File: src/rtl/regfile_sequencer_if.sv
`default_nettype none
// ============================================================================
// Module      : regfile_sequencer_if
// Description : Instruction request and register-file control bundle between
//               an instruction source and the regfile_sequencer.
// Revision    : 1.0 - initial release
// ============================================================================
interface regfile_sequencer_if #(
    parameter int CNT_W = 8
);
    logic             EXEC;
    logic [9:0]       INSTR;
    logic             ENW;
    logic [2:0]       WRA;
    logic             ENR0;
    logic [2:0]       RDA0;
    logic [2:0]       RDA1;
    logic [1:0]       BUS_SEL;
    logic [1:0]       ALU_OP;
    logic             ALU_LATCH;
    logic             BUSY;
    logic             DONE;
    logic             ILLEGAL;
    logic [CNT_W-1:0] INSTR_CNT;

    // Instruction source side
    modport master (
        output EXEC, INSTR,
        input  ENW, WRA, ENR0, RDA0, RDA1, BUS_SEL, ALU_OP, ALU_LATCH,
               BUSY, DONE, ILLEGAL, INSTR_CNT
    );

    // Sequencer side
    modport slave (
        input  EXEC, INSTR,
        output ENW, WRA, ENR0, RDA0, RDA1, BUS_SEL, ALU_OP, ALU_LATCH,
               BUSY, DONE, ILLEGAL, INSTR_CNT
    );
endinterface
`default_nettype wire

File: src/rtl/regfile_sequencer.sv
`default_nettype none
// ============================================================================
// Module      : regfile_sequencer
// Description : Moore FSM (IDLE/T1/T2/FIN) that decodes one 10-bit instruction
//               at a time into register-file and ALU control strobes.
// Revision    : 1.0 - initial release
// ============================================================================
module regfile_sequencer #(
    parameter int CNT_W = 8
) (
    input  wire logic          CLKb,
    input  wire logic          RST,
    regfile_sequencer_if.slave bus
);
    typedef enum logic [1:0] {
        S_IDLE = 2'd0,
        S_T1   = 2'd1,
        S_T2   = 2'd2,
        S_FIN  = 2'd3
    } state_t;

    localparam logic [3:0] c_OP_LOAD = 4'd0;
    localparam logic [3:0] c_OP_COPY = 4'd1;
    localparam logic [3:0] c_OP_ADD  = 4'd2;
    localparam logic [3:0] c_OP_SUB  = 4'd3;
    localparam logic [3:0] c_OP_XOR  = 4'd4;

    localparam logic [1:0] c_BUS_EXT = 2'b00;
    localparam logic [1:0] c_BUS_Q0  = 2'b01;
    localparam logic [1:0] c_BUS_ALU = 2'b10;

    localparam logic [CNT_W-1:0] c_CNT_ONE = 1;

    state_t           r_state;
    state_t           w_next_state;
    logic [9:0]       r_ir;
    logic             r_illegal;
    logic [CNT_W-1:0] r_cnt;

    logic [3:0] w_opcode;
    logic [2:0] w_rx;
    logic [2:0] w_ry;
    logic       w_is_alu;
    logic       w_legal;
    logic [1:0] w_alu_code;

    logic       w_enw;
    logic [2:0] w_wra;
    logic       w_enr0;
    logic [2:0] w_rda0;
    logic [2:0] w_rda1;
    logic [1:0] w_bus_sel;
    logic [1:0] w_alu_op;
    logic       w_alu_latch;
    logic       w_done;

    // Everything downstream decodes from the latched IR, never from INSTR
    assign w_opcode = r_ir[9:6];
    assign w_rx     = r_ir[5:3];
    assign w_ry     = r_ir[2:0];
    assign w_is_alu = (w_opcode == c_OP_ADD) || (w_opcode == c_OP_SUB) ||
                      (w_opcode == c_OP_XOR);
    assign w_legal  = (w_opcode == c_OP_LOAD) || (w_opcode == c_OP_COPY) ||
                      w_is_alu;

    // ALU function code for the three arithmetic opcodes, 00 otherwise
    always_comb begin
        w_alu_code = 2'b00;
        case (w_opcode)
            c_OP_SUB: w_alu_code = 2'b01;
            c_OP_XOR: w_alu_code = 2'b10;
            default:  w_alu_code = 2'b00;
        endcase
    end

    // State, IR, sticky illegal flag and completion counter
    always_ff @(posedge CLKb) begin
        if (RST) begin
            r_state   <= S_IDLE;
            r_ir      <= '0;
            r_illegal <= 1'b0;
            r_cnt     <= '0;
        end else begin
            r_state <= w_next_state;
            if (r_state == S_IDLE && bus.EXEC) begin
                r_ir      <= bus.INSTR;
                r_illegal <= 1'b0;
            end
            if (r_state == S_T1 && !w_legal) begin
                r_illegal <= 1'b1;
            end
            if (r_state == S_FIN && w_legal) begin
                r_cnt <= r_cnt + c_CNT_ONE;
            end
        end
    end

    // Next-state and Moore control decode; reset masks the write/latch strobes
    always_comb begin
        w_next_state = r_state;
        w_enw        = 1'b0;
        w_wra        = 3'd0;
        w_enr0       = 1'b0;
        w_rda0       = 3'd0;
        w_rda1       = 3'd0;
        w_bus_sel    = c_BUS_EXT;
        w_alu_op     = 2'b00;
        w_alu_latch  = 1'b0;
        w_done       = 1'b0;
        case (r_state)
            S_IDLE: begin
                if (bus.EXEC) begin
                    w_next_state = S_T1;
                end
            end
            S_T1: begin
                w_next_state = S_FIN;
                if (w_opcode == c_OP_LOAD) begin
                    w_enw     = 1'b1;
                    w_wra     = w_rx;
                    w_bus_sel = c_BUS_EXT;
                end else if (w_opcode == c_OP_COPY) begin
                    w_enr0    = 1'b1;
                    w_rda0    = w_ry;
                    w_bus_sel = c_BUS_Q0;
                    w_enw     = 1'b1;
                    w_wra     = w_rx;
                end else if (w_is_alu) begin
                    w_enr0       = 1'b1;
                    w_rda0       = w_rx;
                    w_rda1       = w_ry;
                    w_alu_latch  = 1'b1;
                    w_alu_op     = w_alu_code;
                    w_next_state = S_T2;
                end
            end
            S_T2: begin
                w_next_state = S_FIN;
                w_enw        = 1'b1;
                w_wra        = w_rx;
                w_bus_sel    = c_BUS_ALU;
                w_alu_op     = w_alu_code;
            end
            S_FIN: begin
                w_done       = 1'b1;
                w_next_state = S_IDLE;
            end
            default: begin
                w_next_state = S_IDLE;
            end
        endcase
        if (RST) begin
            w_enw       = 1'b0;
            w_alu_latch = 1'b0;
        end
    end

    assign bus.ENW       = w_enw;
    assign bus.WRA       = w_wra;
    assign bus.ENR0      = w_enr0;
    assign bus.RDA0      = w_rda0;
    assign bus.RDA1      = w_rda1;
    assign bus.BUS_SEL   = w_bus_sel;
    assign bus.ALU_OP    = w_alu_op;
    assign bus.ALU_LATCH = w_alu_latch;
    assign bus.BUSY      = (r_state != S_IDLE);
    assign bus.DONE      = w_done;
    assign bus.ILLEGAL   = r_illegal;
    assign bus.INSTR_CNT = r_cnt;

endmodule
`default_nettype wire

File: src/flat_wrapper.sv
// flat-port wrapper written by rule: the top's interface ports become plain ports
module regfile_sequencer_flat 
#(
    parameter int CNT_W = 8
)
  (CLKb, RST, bus_EXEC, bus_INSTR, bus_ENW, bus_WRA, bus_ENR0, bus_RDA0, bus_RDA1, bus_BUS_SEL, bus_ALU_OP, bus_ALU_LATCH, bus_BUSY, bus_DONE, bus_ILLEGAL, bus_INSTR_CNT);
  regfile_sequencer_if #(.CNT_W(CNT_W)) bus_i ();
  input  wire logic CLKb;
  input  wire logic RST;
  input wire logic [$bits(bus_i.EXEC)-1:0] bus_EXEC;
  input wire logic [$bits(bus_i.INSTR)-1:0] bus_INSTR;
  output wire logic [$bits(bus_i.ENW)-1:0] bus_ENW;
  output wire logic [$bits(bus_i.WRA)-1:0] bus_WRA;
  output wire logic [$bits(bus_i.ENR0)-1:0] bus_ENR0;
  output wire logic [$bits(bus_i.RDA0)-1:0] bus_RDA0;
  output wire logic [$bits(bus_i.RDA1)-1:0] bus_RDA1;
  output wire logic [$bits(bus_i.BUS_SEL)-1:0] bus_BUS_SEL;
  output wire logic [$bits(bus_i.ALU_OP)-1:0] bus_ALU_OP;
  output wire logic [$bits(bus_i.ALU_LATCH)-1:0] bus_ALU_LATCH;
  output wire logic [$bits(bus_i.BUSY)-1:0] bus_BUSY;
  output wire logic [$bits(bus_i.DONE)-1:0] bus_DONE;
  output wire logic [$bits(bus_i.ILLEGAL)-1:0] bus_ILLEGAL;
  output wire logic [$bits(bus_i.INSTR_CNT)-1:0] bus_INSTR_CNT;
  assign bus_i.EXEC = bus_EXEC;
  assign bus_i.INSTR = bus_INSTR;
  assign bus_ENW = bus_i.ENW;
  assign bus_WRA = bus_i.WRA;
  assign bus_ENR0 = bus_i.ENR0;
  assign bus_RDA0 = bus_i.RDA0;
  assign bus_RDA1 = bus_i.RDA1;
  assign bus_BUS_SEL = bus_i.BUS_SEL;
  assign bus_ALU_OP = bus_i.ALU_OP;
  assign bus_ALU_LATCH = bus_i.ALU_LATCH;
  assign bus_BUSY = bus_i.BUSY;
  assign bus_DONE = bus_i.DONE;
  assign bus_ILLEGAL = bus_i.ILLEGAL;
  assign bus_INSTR_CNT = bus_i.INSTR_CNT;
  regfile_sequencer #(.CNT_W(CNT_W)) u_core (.CLKb(CLKb), .RST(RST), .bus(bus_i));
endmodule
File: config.mk
export PLATFORM = asap7
export DESIGN_NAME = regfile_sequencer_flat
export DESIGN_NICKNAME = d
export VERILOG_FILES = /design/src/rtl/regfile_sequencer_if.sv /design/src/rtl/regfile_sequencer.sv /design/src/flat_wrapper.sv
export SDC_FILE = /design/constraint.sdc
export NUM_CORES = 1
export LEC_CHECK = 0
export BUFFER_PORTS_ARGS = -buffer_cell BUFx2_ASAP7_75t_R
export CAP_MARGIN = 10
export CORE_MARGIN = 1
export CORE_UTILIZATION = 56
export CORNER = WC
export CTS_CLUSTER_DIAMETER = 50
export DETAILED_ROUTE_END_ITERATION = 12
export GPL_TIMING_DRIVEN = 0
export MAX_ROUTING_LAYER = M5
export PLACE_DENSITY = 0.9
export SYNTH_ARGS = -nofsm -noshare
export SYNTH_HDL_FRONTEND = slang
export SYNTH_SLANG_ARGS = --single-unit
File: constraint.sdc
# times in ps, capacitances in fF
create_clock -name CLKb -period 718 [get_ports CLKb]
set_clock_uncertainty 15 [all_clocks]
set_input_delay 71.8 -clock CLKb [delete_from_list [all_inputs] [get_ports CLKb]]
set_output_delay 71.8 -clock CLKb [all_outputs]
set_load 0.5 [all_outputs]
-- Yosys cells after proc, flatten, opt, wreduce, memory -nomap -nowiden
Cells that the tools add are included.
- output and inout bits: 27
- register bits: 21
- word-level logic and storage cells: 64
- input port bits: 13
- muxes and demuxes: 39
- equal/unequal tests: 8
- add/sub/neg operators: 1
- reductions and logical operators: 12
- operator list (operator ; number):
    $mux W3 ; 10
    $mux W1 ; 16
    $mux W2 ; 7
    $pmux W2 S2 ; 3
    $add A8 B1 Y8 const B ; 1
    $eq A4 B2 Y1 const B ; 2
    $pmux W2 S4 ; 1
    $pmux W3 S2 ; 1
    $eq A2 B2 Y1 const B ; 2
    $eq A4 B1 Y1 const B ; 1
    $eq A4 B3 Y1 const B ; 1
    $logic_not A4 Y1 ; 1
    $logic_or A1 B1 Y1 ; 4
    $reduce_bool A2 Y1 ; 2
    $logic_and A1 B1 Y1 ; 3
    $eq A2 B1 Y1 const B ; 1
    $logic_not A2 Y1 ; 1
    $ne A2 B2 Y1 const B ; 1
    $pmux W1 S2 ; 1
    $logic_not A1 Y1 ; 1

-- Longest topological paths before layout
Gate-level depths: netlist of the first run.
- depth after elaboration: 8
- gate-level depth with buffers: 7
- gate-level depth less buffers: 5

-- Worst setup path before layout of the first run
OpenSTA, ideal clock, no wires.
- kind: register to output
- start: reg u_core.r_ir[7]
- end: out bus_RDA0[0]
- data required time: 631.2 ps
- cell stages (with the launch flop): 6
- buffers on the path: 1
- path slack: 338.9 ps
- arrival time: 292.3 ps
- cell sequence: DFFHQNx1 > INVx1 > OR3x1 > AO211x2 > BUFx2 > OAI22x1
- longest elaborated chain between the ends: 7
- elaborated cells on any way between the ends: 11
- those cells by class: eq/ne (4); mux (4); reduce/logical (3)
- RTL lines (what ; RTL line ; RTL):
    start: declaration ; regfile_sequencer.sv:36 ; logic [9:0] r_ir;
    start signal: assignment ; regfile_sequencer.sv:86 ; r_ir <= bus.INSTR;
    $eq A4 B2 Y1 ; regfile_sequencer.sv:61 ; assign w_is_alu = (w_opcode == c_OP_ADD) || (w_opcode == c_OP_SUB) ||
    $logic_or A1 B1 Y1 (2 in a row) ; regfile_sequencer.sv:61 ;
    $mux W3 ; regfile_sequencer.sv:128 ; end else if (w_is_alu) begin
    $mux W3 ; regfile_sequencer.sv:122 ; end else if (w_opcode == c_OP_COPY) begin
    $mux W3 * ; regfile_sequencer.sv:118 ; if (w_opcode == c_OP_LOAD) begin
    $mux W3 * ; regfile_sequencer.sv:110 ; case (r_state)
    end: declaration ; flat_wrapper.sv:15 ; output wire logic [$bits(bus_i.RDA0)-1:0] bus_RDA0;
Mark *: on every way between the ends. The rest lies on a longest branch, timed or not.

-- Final worst setup path of the first run
Same ends and word-level chain as after synthesis.

==> results of run 1 <==
stage by stage:
step	hold WS [ps]	std cells
final	38.3	223
after global routing	36.7	223
after floorplan	65.1	140
after detailed placement	69.7	219
after global placement	67.5	219
after CTS	38.7	223
power groups by stage:
stage          Combinational [uW]  Sequential [uW]  Clock, uW
2_1_floorplan                19.1             36.4          0
3_3_place_gp                 23.8             36.8          0
3_5_place_dp                 24.3             36.9          0
4_1_cts                      24.5             35.8       16.5
5_1_grt                      25.6             36.1       17.3
6_report                     24.4             35.8       16.7
kinds of logic after synthesis:
| group | after synthesis | synth area share [%] |
|---|---|---|
| AND/OR/NAND/NOR | 48 | 26.5 |
| buffers and inverters | 38 | 13.4 |
| AO/OA/AOI/OAI | 31 | 22.2 |
| flip-flops | 21 | 35.9 |
| XOR/XNOR | 2 | 1.88 |
final timing paths:
check | start | end | slack (ps)
setup / recovery | u_core.r_ir[7] | bus_RDA0[0] | 191
hold / removal | bus_EXEC | u_core.r_state[0] | 38
setup reg to reg | u_core.r_state[1] | u_core.bus.INSTR_CNT[6] | 324
hold reg to reg | u_core.bus.INSTR_CNT[6] | u_core.bus.INSTR_CNT[6] | 67
cell usage after synthesis (all sizes together):
| master | number | share of area (%) |
|---|---|---|
| INV | 19 | 5.0 |
| NAND2 | 14 | 7.5 |
| OAI21 | 4 | 2.7 |
| XOR2 | 1 | 0.94 |
| BUF | 19 | 8.5 |
| OAI22 | 3 | 2.6 |
| OR5 | 1 | 0.68 |
| OA211 | 12 | 8.2 |
| AND2 | 3 | 1.5 |
| OR4 | 2 | 1.2 |
| AND4 | 2 | 1.2 |
| AO31 | 1 | 1.4 |
| OA21 | 4 | 2.4 |
| XNOR2 | 1 | 0.94 |
| DFFHQN | 21 | 36 |
| AO211 | 1 | 1.4 |
| OR3 | 5 | 2.6 |
| AND5 | 3 | 2.1 |
| NOR2 | 9 | 4.6 |
| AND3 | 4 | 2.1 |
| OR2 | 4 | 2.1 |
| AOI21 | 3 | 2.1 |
| NAND3 | 1 | 0.94 |
| AO21 | 3 | 1.5 |
critical path: stages (launching register included):
cell and delay [ps]:
DFFHQNx1 122, INVx1 40, OR3x1 56, AO211x2 38, BUFx2 49, OAI22x1 28, BUFx2 35
metal layers:
| layer | track usage, % | up-vias | wire length [um] |
|---|---|---|---|
| M1 | - | 545 | - |
| M2 | 15.5 | 688 | 115 |
| M3 | 14.2 | 71 | 162 |
| M4 | 2.23 | 30 | 24 |
| M5 | 3.60 | 0 | 24 |
| M6 | - | 0 | 0 |
| M7 | - | - | 0 |
state kept, by name, summed over array words and instances, names as in the netlist:
register              count
u_core.bus.INSTR_CNT      8
u_core.bus.ILLEGAL        1
u_core.r_ir              10
u_core.r_state            2
cell type report:
class | instances | area, sq um
fillers | 161 | 7.98
clock buffers | 4 | 0.423
multi-input cells | 81 | 8.63
well taps | 40 | 1.17
repair buffers | 39 | 2.84
inverters | 19 | 0.846
flip-flops and latches | 21 | 6.12
plain buffers | 19 | 1.44
==> reports/metrics.yaml, run 1 <==
syn2layout_area_growth_pct: 26.0
grt_usage_pct: 9.42
yosysWarnings: 1
nNetsFinal: 197
cts_root_buf: "BUFx2"
p_switching_uw: 24.0
power_uw: 76.9
num_vias: 1334
htreeDepth: 1
end_kind: "primary output"
cts_resized: 0
worst_slew_pin_slew_ps: 97.6
syn_area_sq_um: 17.0
grt_pass1_wl_um: 550
clk_path_buf_depth: 2
ys_ff_latch: 21
placed_area_sq_um: 21.1
first_pass_iters: 2
ctsHoldBuffers: 0
wire_per_inst_um: 1.47
first_iter_violations: 13
antenna_left: 0
p_clk_share_pct: 21.7
cts_tree: "built"
io_buffers: 39
clock_sinks: 21
grt_pass1_vias: 1288
mostFrequentLayoutCells: "BUFx2 (59), DFFHQNx1 (21), INVx1 (18)"
stdcell_area_sq_um: 21.5
outcome: "finished, final reports clean"
antenna_cells: 0
cts_buffers: 3
worstHoldPathCells: 3
power_frac_comb_pct: 31.7
avgSynthCellArea_sq_um: 0.122
startpoint_type: "register"
leakage_uw: 0.286
ff2ff_path_depth: 4
crit_type: "reg -> out"
maxSlewViolCount: 0
drc: 0
final_hold_viol_count: 0
synthesis.nets: 153
cp_max_fo: 8
hpwl_um: 260
dp_slack_ps: 284
vias_per_cell: 5.98
ir_drop_mv: 2.33
gr-total-overflow: 0
fin_ws_ps: 191
pin_count: 40
cap_violations: 0
netlist_instances: 140
grt_max_degree: 13
p_int_uw: 52.6
fp.dieW_um: 7.52
wl_um: 327
period_share_pct: 73.3
yosysUniqueCellTypes: 29
power.density_nw_per_um2: 3580
relSlewSlack_pct: 69.5
finalSetupViolCount: 0
min_path_type: "in -> reg"
swShare_pct: 31.2
fmax_ghz: 1.90
start_util_pct: 57.9
clkTransAtPathRegs_ps: 61
fp.dieH_um: 7.52
clkLatencyLatePin_ps: 71
gp_congestion: 0.533
period_minus_slack_ps: 527
required_ps: 631
fin_util_pct: 72.9
timing.setup.tns_ps: 0
drive_gt1_share_pct: 50.3
arrival_ps: 440
rsz0062_at_grt: "no"
rows: 20
yosysSeqAreaShare_pct: 35.9
post-cts-setup-buffers: 0
core_sq_um: 29.5
dieArea_sq_um: 56.5
final_common_cell: "BUFx2"
power.share.sequential_pct: 46.6
No activity file was read; power rests on OpenSTA's default activity.
==> run 2, diff against run 1 <==
--- a/config.mk
+++ b/config.mk
@@ -8,13 +8,13 @@
 export BUFFER_PORTS_ARGS = -buffer_cell BUFx2_ASAP7_75t_R
 export CAP_MARGIN = 10
 export CORE_MARGIN = 1
-export CORE_UTILIZATION = 56
+export CORE_UTILIZATION = 52
 export CORNER = WC
 export CTS_CLUSTER_DIAMETER = 50
 export DETAILED_ROUTE_END_ITERATION = 12
 export GPL_TIMING_DRIVEN = 0
 export MAX_ROUTING_LAYER = M5
-export PLACE_DENSITY = 0.9
+export PLACE_DENSITY = 0.85
 export SYNTH_ARGS = -nofsm -noshare
 export SYNTH_HDL_FRONTEND = slang
 export SYNTH_SLANG_ARGS = --single-unit
==> constraint.sdc (replaced) <==
# times in ps, capacitances in fF
create_clock -name CLKb -period 550 [get_ports CLKb]
set_clock_uncertainty 15 [all_clocks]
set_input_delay 55 -clock CLKb [delete_from_list [all_inputs] [get_ports CLKb]]
set_output_delay 55 -clock CLKb [all_outputs]
set_load 0.5 [all_outputs]
==> run 2 against run 1 <==
Compared with the run above: setup slack got worse by 150 ps; sequential cell count unchanged; largest cell class unchanged; sequential share of layout area unchanged; cell area stayed put; clock-buffer cell count stayed put; worst hold slack worse by 15 ps; die area up 5.6%; core utilization down 2.8 points; non-clock buffer count stayed put; critical path depth stayed put; combinational power grew 31%; power increased by 30%.
==> reports/metrics.yaml, run 2 (same netlist as run 1, synthesis figures left out) <==
clk_path_buf_depth: 2  # unchanged
clkTransAtPathRegs_ps: 58  # was 61 ps
cts_resized: 0  # unchanged
dieArea_sq_um: 59.7  # was 56.5 sq um
arrival_ps: 436  # was 440 ps
antenna_cells: 0  # unchanged
cts_buffers: 3  # unchanged
timing.setup.tns_ps: 0  # unchanged
pin_count: 40  # unchanged
path_cells: "INVx1, OR3x1, AO211x2, BUFx2, OAI22x1, BUFx2"  # unchanged
max_stage_delay_ps: 118  # was 122 ps
hpwl_um: 256  # was 260 um
cp_max_fo: 8  # unchanged
clock_sinks: 21  # unchanged
first_pass_iters: 2  # unchanged
nNetsFinal: 197  # unchanged
vias_per_cell: 5.91  # was 5.98
power_uw: 99.7  # was 76.9 uW
leakage_uw: 0.286  # unchanged
clkLatencyLatePin_ps: 71  # about the same
whs_ps: 23.0  # was 38.3 ps
fp.dieW_um: 7.73  # was 7.52 um
required_ps: 480  # was 631 ps
period_minus_slack_ps: 506
wl_um: 322  # was 327 um
worst_slew_pin_slew_ps: 100  # was 97.6 ps
cts_root_buf: "BUFx2"  # unchanged
power_frac_comb_pct: 32.0  # was 31.7%
ir_drop_mv: 2.95  # was 2.33 mV
grt_usage_pct: 9.10  # was 9.42%
rsz0062_at_grt: "no"  # unchanged
htreeDepth: 1  # unchanged
num_vias: 1318  # was 1334
startpoint_type: "register"  # unchanged
grt_max_degree: 13  # unchanged
ctsHoldBuffers: 0  # unchanged
finalSetupViolCount: 0  # unchanged
core_sq_um: 30.6  # was 29.5 sq um
drc: 0  # unchanged
antenna_left: 0  # unchanged
grt_pass1_wl_um: 531  # was 550 um
fillers: 157  # was 161
top_register: "u_core.r_ir"  # unchanged
crit_buf_inv: 3  # unchanged
cp_top_family: "buffers and inverters"  # unchanged
power.share.sequential_pct: 46.6  # about the same
cts_tree: "built"  # unchanged
relSlewSlack_pct: 68.8  # was 69.5%
p_clk_share_pct: 21.4  # was 21.7%
post-cts-setup-buffers: 0  # unchanged
swShare_pct: 30.8  # was 31.2%
maxSlewViolCount: 0  # unchanged
p_switching_uw: 30.7  # was 24.0 uW
grt_pass1_vias: 1303  # was 1288
first_iter_violations: 35  # was 13
wire_per_inst_um: 1.44  # was 1.47 um
crit_slowest_cell: "DFFHQNx1"  # unchanged
cap_violations: 0  # unchanged
gr-total-overflow: 0  # unchanged
syn2layout_area_growth_pct: 26.0  # unchanged
final_hold_viol_count: 0  # unchanged
fmax_ghz: 1.98
crit_type: "reg -> out"  # unchanged
rows: 20  # unchanged
p_int_uw: 68.7  # was 52.6 uW
final_common_cell: "BUFx2"  # unchanged
start_util_pct: 55.7  # was 57.9%
end_kind: "primary output"  # unchanged
gp_congestion: 0.529  # was 0.533
largest_reg_flops: 10  # unchanged
min_path_type: "in -> reg"  # unchanged
fp.dieH_um: 7.73  # was 7.52 um
io_buffers: 39  # unchanged
drive_gt1_share_pct: 50.3  # unchanged
mostFrequentLayoutCells: "BUFx2 (59), DFFHQNx1 (21), INVx1 (18)"  # unchanged
power.density_nw_per_um2: 4640  # was 3580 nW/um^2
outcome: "finished, final reports clean"  # unchanged
cpMostUsedCell: "BUFx2"  # unchanged
period_share_pct: 92.0
[run 2: path summary, 6_finish.rpt]
| check | from | end | slack (ps) | cells after the start |
|---|---|---|---|---|
| setup / recovery | u_core.r_ir[7] | bus_RDA0[1] | 44 | 6 |
| hold / removal | bus_EXEC | u_core.r_state[0] | 23 | 3 |
| setup reg to reg | u_core.r_state[1] | u_core.bus.INSTR_CNT[6] | 156 | 4 |
| hold reg to reg | u_core.bus.INSTR_CNT[6] | u_core.bus.INSTR_CNT[6] | 68 | 1 |
[run 2: power by group through the flow]
stage / sequential (uW) / clock [uW] / combinational [uW]
3_5_place_dp: 48.0 / 0 / 31.8
4_1_cts: 46.5 / 21.5 / 32.0
5_1_grt: 46.8 / 22.4 / 33.5
2_1_floorplan: 47.5 / 0 / 24.9
3_3_place_gp: 47.9 / 0 / 31.3
6_report: 46.5 / 21.3 / 31.9
[run 2: layout make-up]
class	count	area, sq um	area share, %
Sequential cell	21	6.12	28.5
Inverter	19	0.846	3.94
Tap cell	40	1.17	5.43
Clock buffer	4	0.423	1.97
Multi-Input combinational cell	81	8.63	40.2
Timing Repair Buffer	39	2.84	13.2
Buffer	19	1.44	6.72
[run 2: through the flow]
step | utilization, % | cell area (sq um) | std cells | setup slack (ps)
global placement | 68.8 | 21.1 | 219 | 143
CTS | 70.1 | 21.5 | 223 | 44.4
detailed placement | 68.8 | 21.1 | 219 | 138
global route | 70.1 | 21.5 | 223 | 29.8
finish | 70.1 | 21.5 | 223 | 43.8
floorplan | - | 17.0 | 140 | 178
[run 2: per-layer routing]
metal	wire length [um]	track usage, %	share of wire, %
M2	123	14.7	38
M3	158	14.2	49
M4	24	2.17	7.5
M5	16	3.00	5.0
M6	0	-	0
M7	0	-	0
[run 2: worst register-to-register path, stage by stage, from the launching register on]
cell      delay, ps
DFFHQNx1        124
OR2x2            58
OR5x1            88
OR4x1            73
AOI21x1          21
==> run 3, diff against run 2 <==
--- a/config.mk
+++ b/config.mk
@@ -7,10 +7,12 @@
 export LEC_CHECK = 0
 export BUFFER_PORTS_ARGS = -buffer_cell BUFx2_ASAP7_75t_R
 export CAP_MARGIN = 10
+export CORE_ASPECT_RATIO = 0.7
 export CORE_MARGIN = 1
 export CORE_UTILIZATION = 52
 export CORNER = WC
 export CTS_CLUSTER_DIAMETER = 50
+export CTS_CLUSTER_SIZE = 40
 export DETAILED_ROUTE_END_ITERATION = 12
 export GPL_TIMING_DRIVEN = 0
 export MAX_ROUTING_LAYER = M5
==> run 3 against run 2 <==
Compared with the run above: cell area increased by 0.27%; sequential cell count unchanged; sequential share of layout area decreased by 0.077 points; via count increased by 3.9%.
==> reports/metrics.yaml, run 3 (same netlist as run 1, synthesis figures left out) <==
outcome: "finished, final reports clean"  # unchanged
pin_count: 40  # unchanged
clkLatencyLatePin_ps: 73  # was 71 ps
required_ps: 480  # about the same
grt_max_degree: 14  # was 13
first_iter_violations: 30  # was 35
antenna_left: 0  # unchanged
dr_wl_m4_um: 28  # was 24 um
wl_m3_um: 153  # was 158 um
relSlewSlack_pct: 70.0  # was 68.8%
final_hold_viol_count: 0  # unchanged
crit_type: "reg -> out"  # unchanged
arrival_ps: 436  # about the same
clkTransAtPathRegs_ps: 61  # was 58 ps
cp_max_fo: 8  # unchanged
rows: 17  # was 20
r2r-start: "u_core.r_state[1]"  # unchanged
fmax_ghz: 1.98  # about the same
dieArea_sq_um: 60.0  # was 59.7 sq um
vias_per_cell: 6.31  # was 5.91
fp.dieW_um: 8.84  # was 7.73 um
grt_pass1_wl_um: 563  # was 531 um
antenna_cells: 0  # unchanged
grt_pass1_vias: 1298  # was 1303
cts_tree: "built"  # unchanged
largest_reg_flops: 10  # unchanged
cp_top_family: "buffers and inverters"  # unchanged
startpoint_type: "register"  # unchanged
post-cts-setup-buffers: 0  # unchanged
leakage_uw: 0.292  # was 0.286 uW
wire_per_inst_um: 1.59  # was 1.44 um
cts_buffers: 3  # unchanged
power.density_nw_per_um2: 5080  # was 4640 nW/um^2
core_sq_um: 31.2  # was 30.6 sq um
htreeDepth: 1  # unchanged
worst_slew_pin_slew_ps: 96.0  # was 100 ps
final_common_cell: "BUFx2"  # unchanged
cpMostUsedCell: "BUFx2"  # unchanged
wl_um: 344  # was 322 um
ctsHoldBuffers: 0  # unchanged
clock_sinks: 21  # unchanged
ir_drop_mv: 1.84  # was 2.95 mV
crit_slowest_cell: "DFFHQNx1"  # unchanged
wl_m2_um: 134  # was 123 um
period_minus_slack_ps: 506  # about the same
mostFrequentLayoutCells: "BUFx2 (59), DFFHQNx1 (21), INVx1 (18)"  # unchanged
gp_congestion: 0.507  # was 0.529
drc: 0  # unchanged
start_util_pct: 54.6  # was 55.7%
drive_gt1_share_pct: 50.3  # unchanged
cts_resized: 0  # unchanged
end_kind: "primary output"  # unchanged
finalSetupViolCount: 0  # unchanged
clk_path_buf_depth: 2  # unchanged
fp.dieH_um: 6.79  # was 7.73 um
num_vias: 1370  # was 1318
hpwl_um: 272  # was 256 um
timing.setup.tns_ps: 0  # unchanged
maxSlewViolCount: 0  # unchanged
worstHoldStart: "bus_EXEC"  # unchanged
min_path_type: "in -> reg"  # unchanged
nNetsFinal: 197  # unchanged
fillers: 177  # was 157
rsz0062_at_grt: "no"  # unchanged
syn2layout_area_growth_pct: 26.3  # was 26.0%
io_buffers: 39  # unchanged
period_share_pct: 91.9  # was 92.0%
max_stage_delay_ps: 119  # was 118 ps
first_pass_iters: 2  # unchanged
gr-total-overflow: 0  # unchanged
cts_root_buf: "BUFx2"  # unchanged
crit_buf_inv: 3  # unchanged
path_cells: "INVx1, OR3x1, AO211x2, BUFx2, OAI22x1, BUFx2"  # unchanged
cap_violations: 0  # unchanged
grt_usage_pct: 9.91  # was 9.10%
top_register: "u_core.r_ir"  # unchanged
worst_setup_path_startpoint: "u_core.r_ir[7]"  # unchanged
fin_util_pct: 69.0  # was 70.1%
-- run 3: through the flow --
stage | instances | cell area, sq um | setup WS, ps | power [uW] | hold slack [ps]
global route | 217 | 21.5 | 27.5 | 113 | 21.0
global placement | 213 | 20.9 | 143 | 79.4 | 67.4
finish | 217 | 21.5 | 44.4 | 109 | 23.9
detailed placement | 213 | 20.9 | 138 | 80.0 | 69.3
floorplan | 140 | 17.0 | 178 | 72.4 | 65.1
CTS | 217 | 21.5 | 43.6 | 110 | 24.1
-- run 3: report_power, final --
| group | internal (uW) | switching, uW | leakage, uW | total [uW] |
|---|---|---|---|---|
| combinational | 17.1 | 14.9 | 0.223 | 32.2 |
| clock | 18.7 | 11.8 | 0.0127 | 30.5 |
| sequential | 41.3 | 5.27 | 0.0561 | 46.6 |
| total | 77.0 | 32.0 | 0.292 | 109 |
-- run 3: layout make-up --
class | instances | area, sq um | share of cell area, %
multi-input combinational | 81 | 8.63 | 40.1
timing repair buffer | 39 | 2.84 | 13.2
sequential | 21 | 6.12 | 28.4
inverter | 19 | 0.846 | 3.93
clock buffer | 4 | 0.656 | 3.05
tap | 34 | 0.991 | 4.60
buffer | 19 | 1.44 | 6.70
-- run 3: worst reg2reg max path: stages, from the launching register on --
cell	delay (ps)
DFFHQNx1	123
OR2x2	60
OR3x1	48
BUFx2	47
OAI21x1	23
OA211x2	43
BUFx2	27
-- run 3: layer usage --
| layer | global-route usage [%] | vias up | part of all wire (%) |
|---|---|---|---|
| M4 | 2.15 | 28 | 8.1 |
| M7 | - | - | 0 |
| M2 | 15.7 | 708 | 39 |
| M5 | 4.36 | 0 | 7.8 |
| M6 | - | 0 | 0 |
| M3 | 15.1 | 89 | 44 |
| M1 | - | 545 | - |
-- run 3: path summary, 6_finish.rpt --
| path | to | slack, ps | cells past startpoint |
|---|---|---|---|
| setup reg to reg | u_core.bus.INSTR_CNT[1] | 147 | 6 |
| setup / recovery | bus_RDA0[1] | 44 | 6 |
| hold reg to reg | u_core.bus.INSTR_CNT[6] | 68 | 1 |
| hold / removal | u_core.r_state[0] | 24 | 3 |
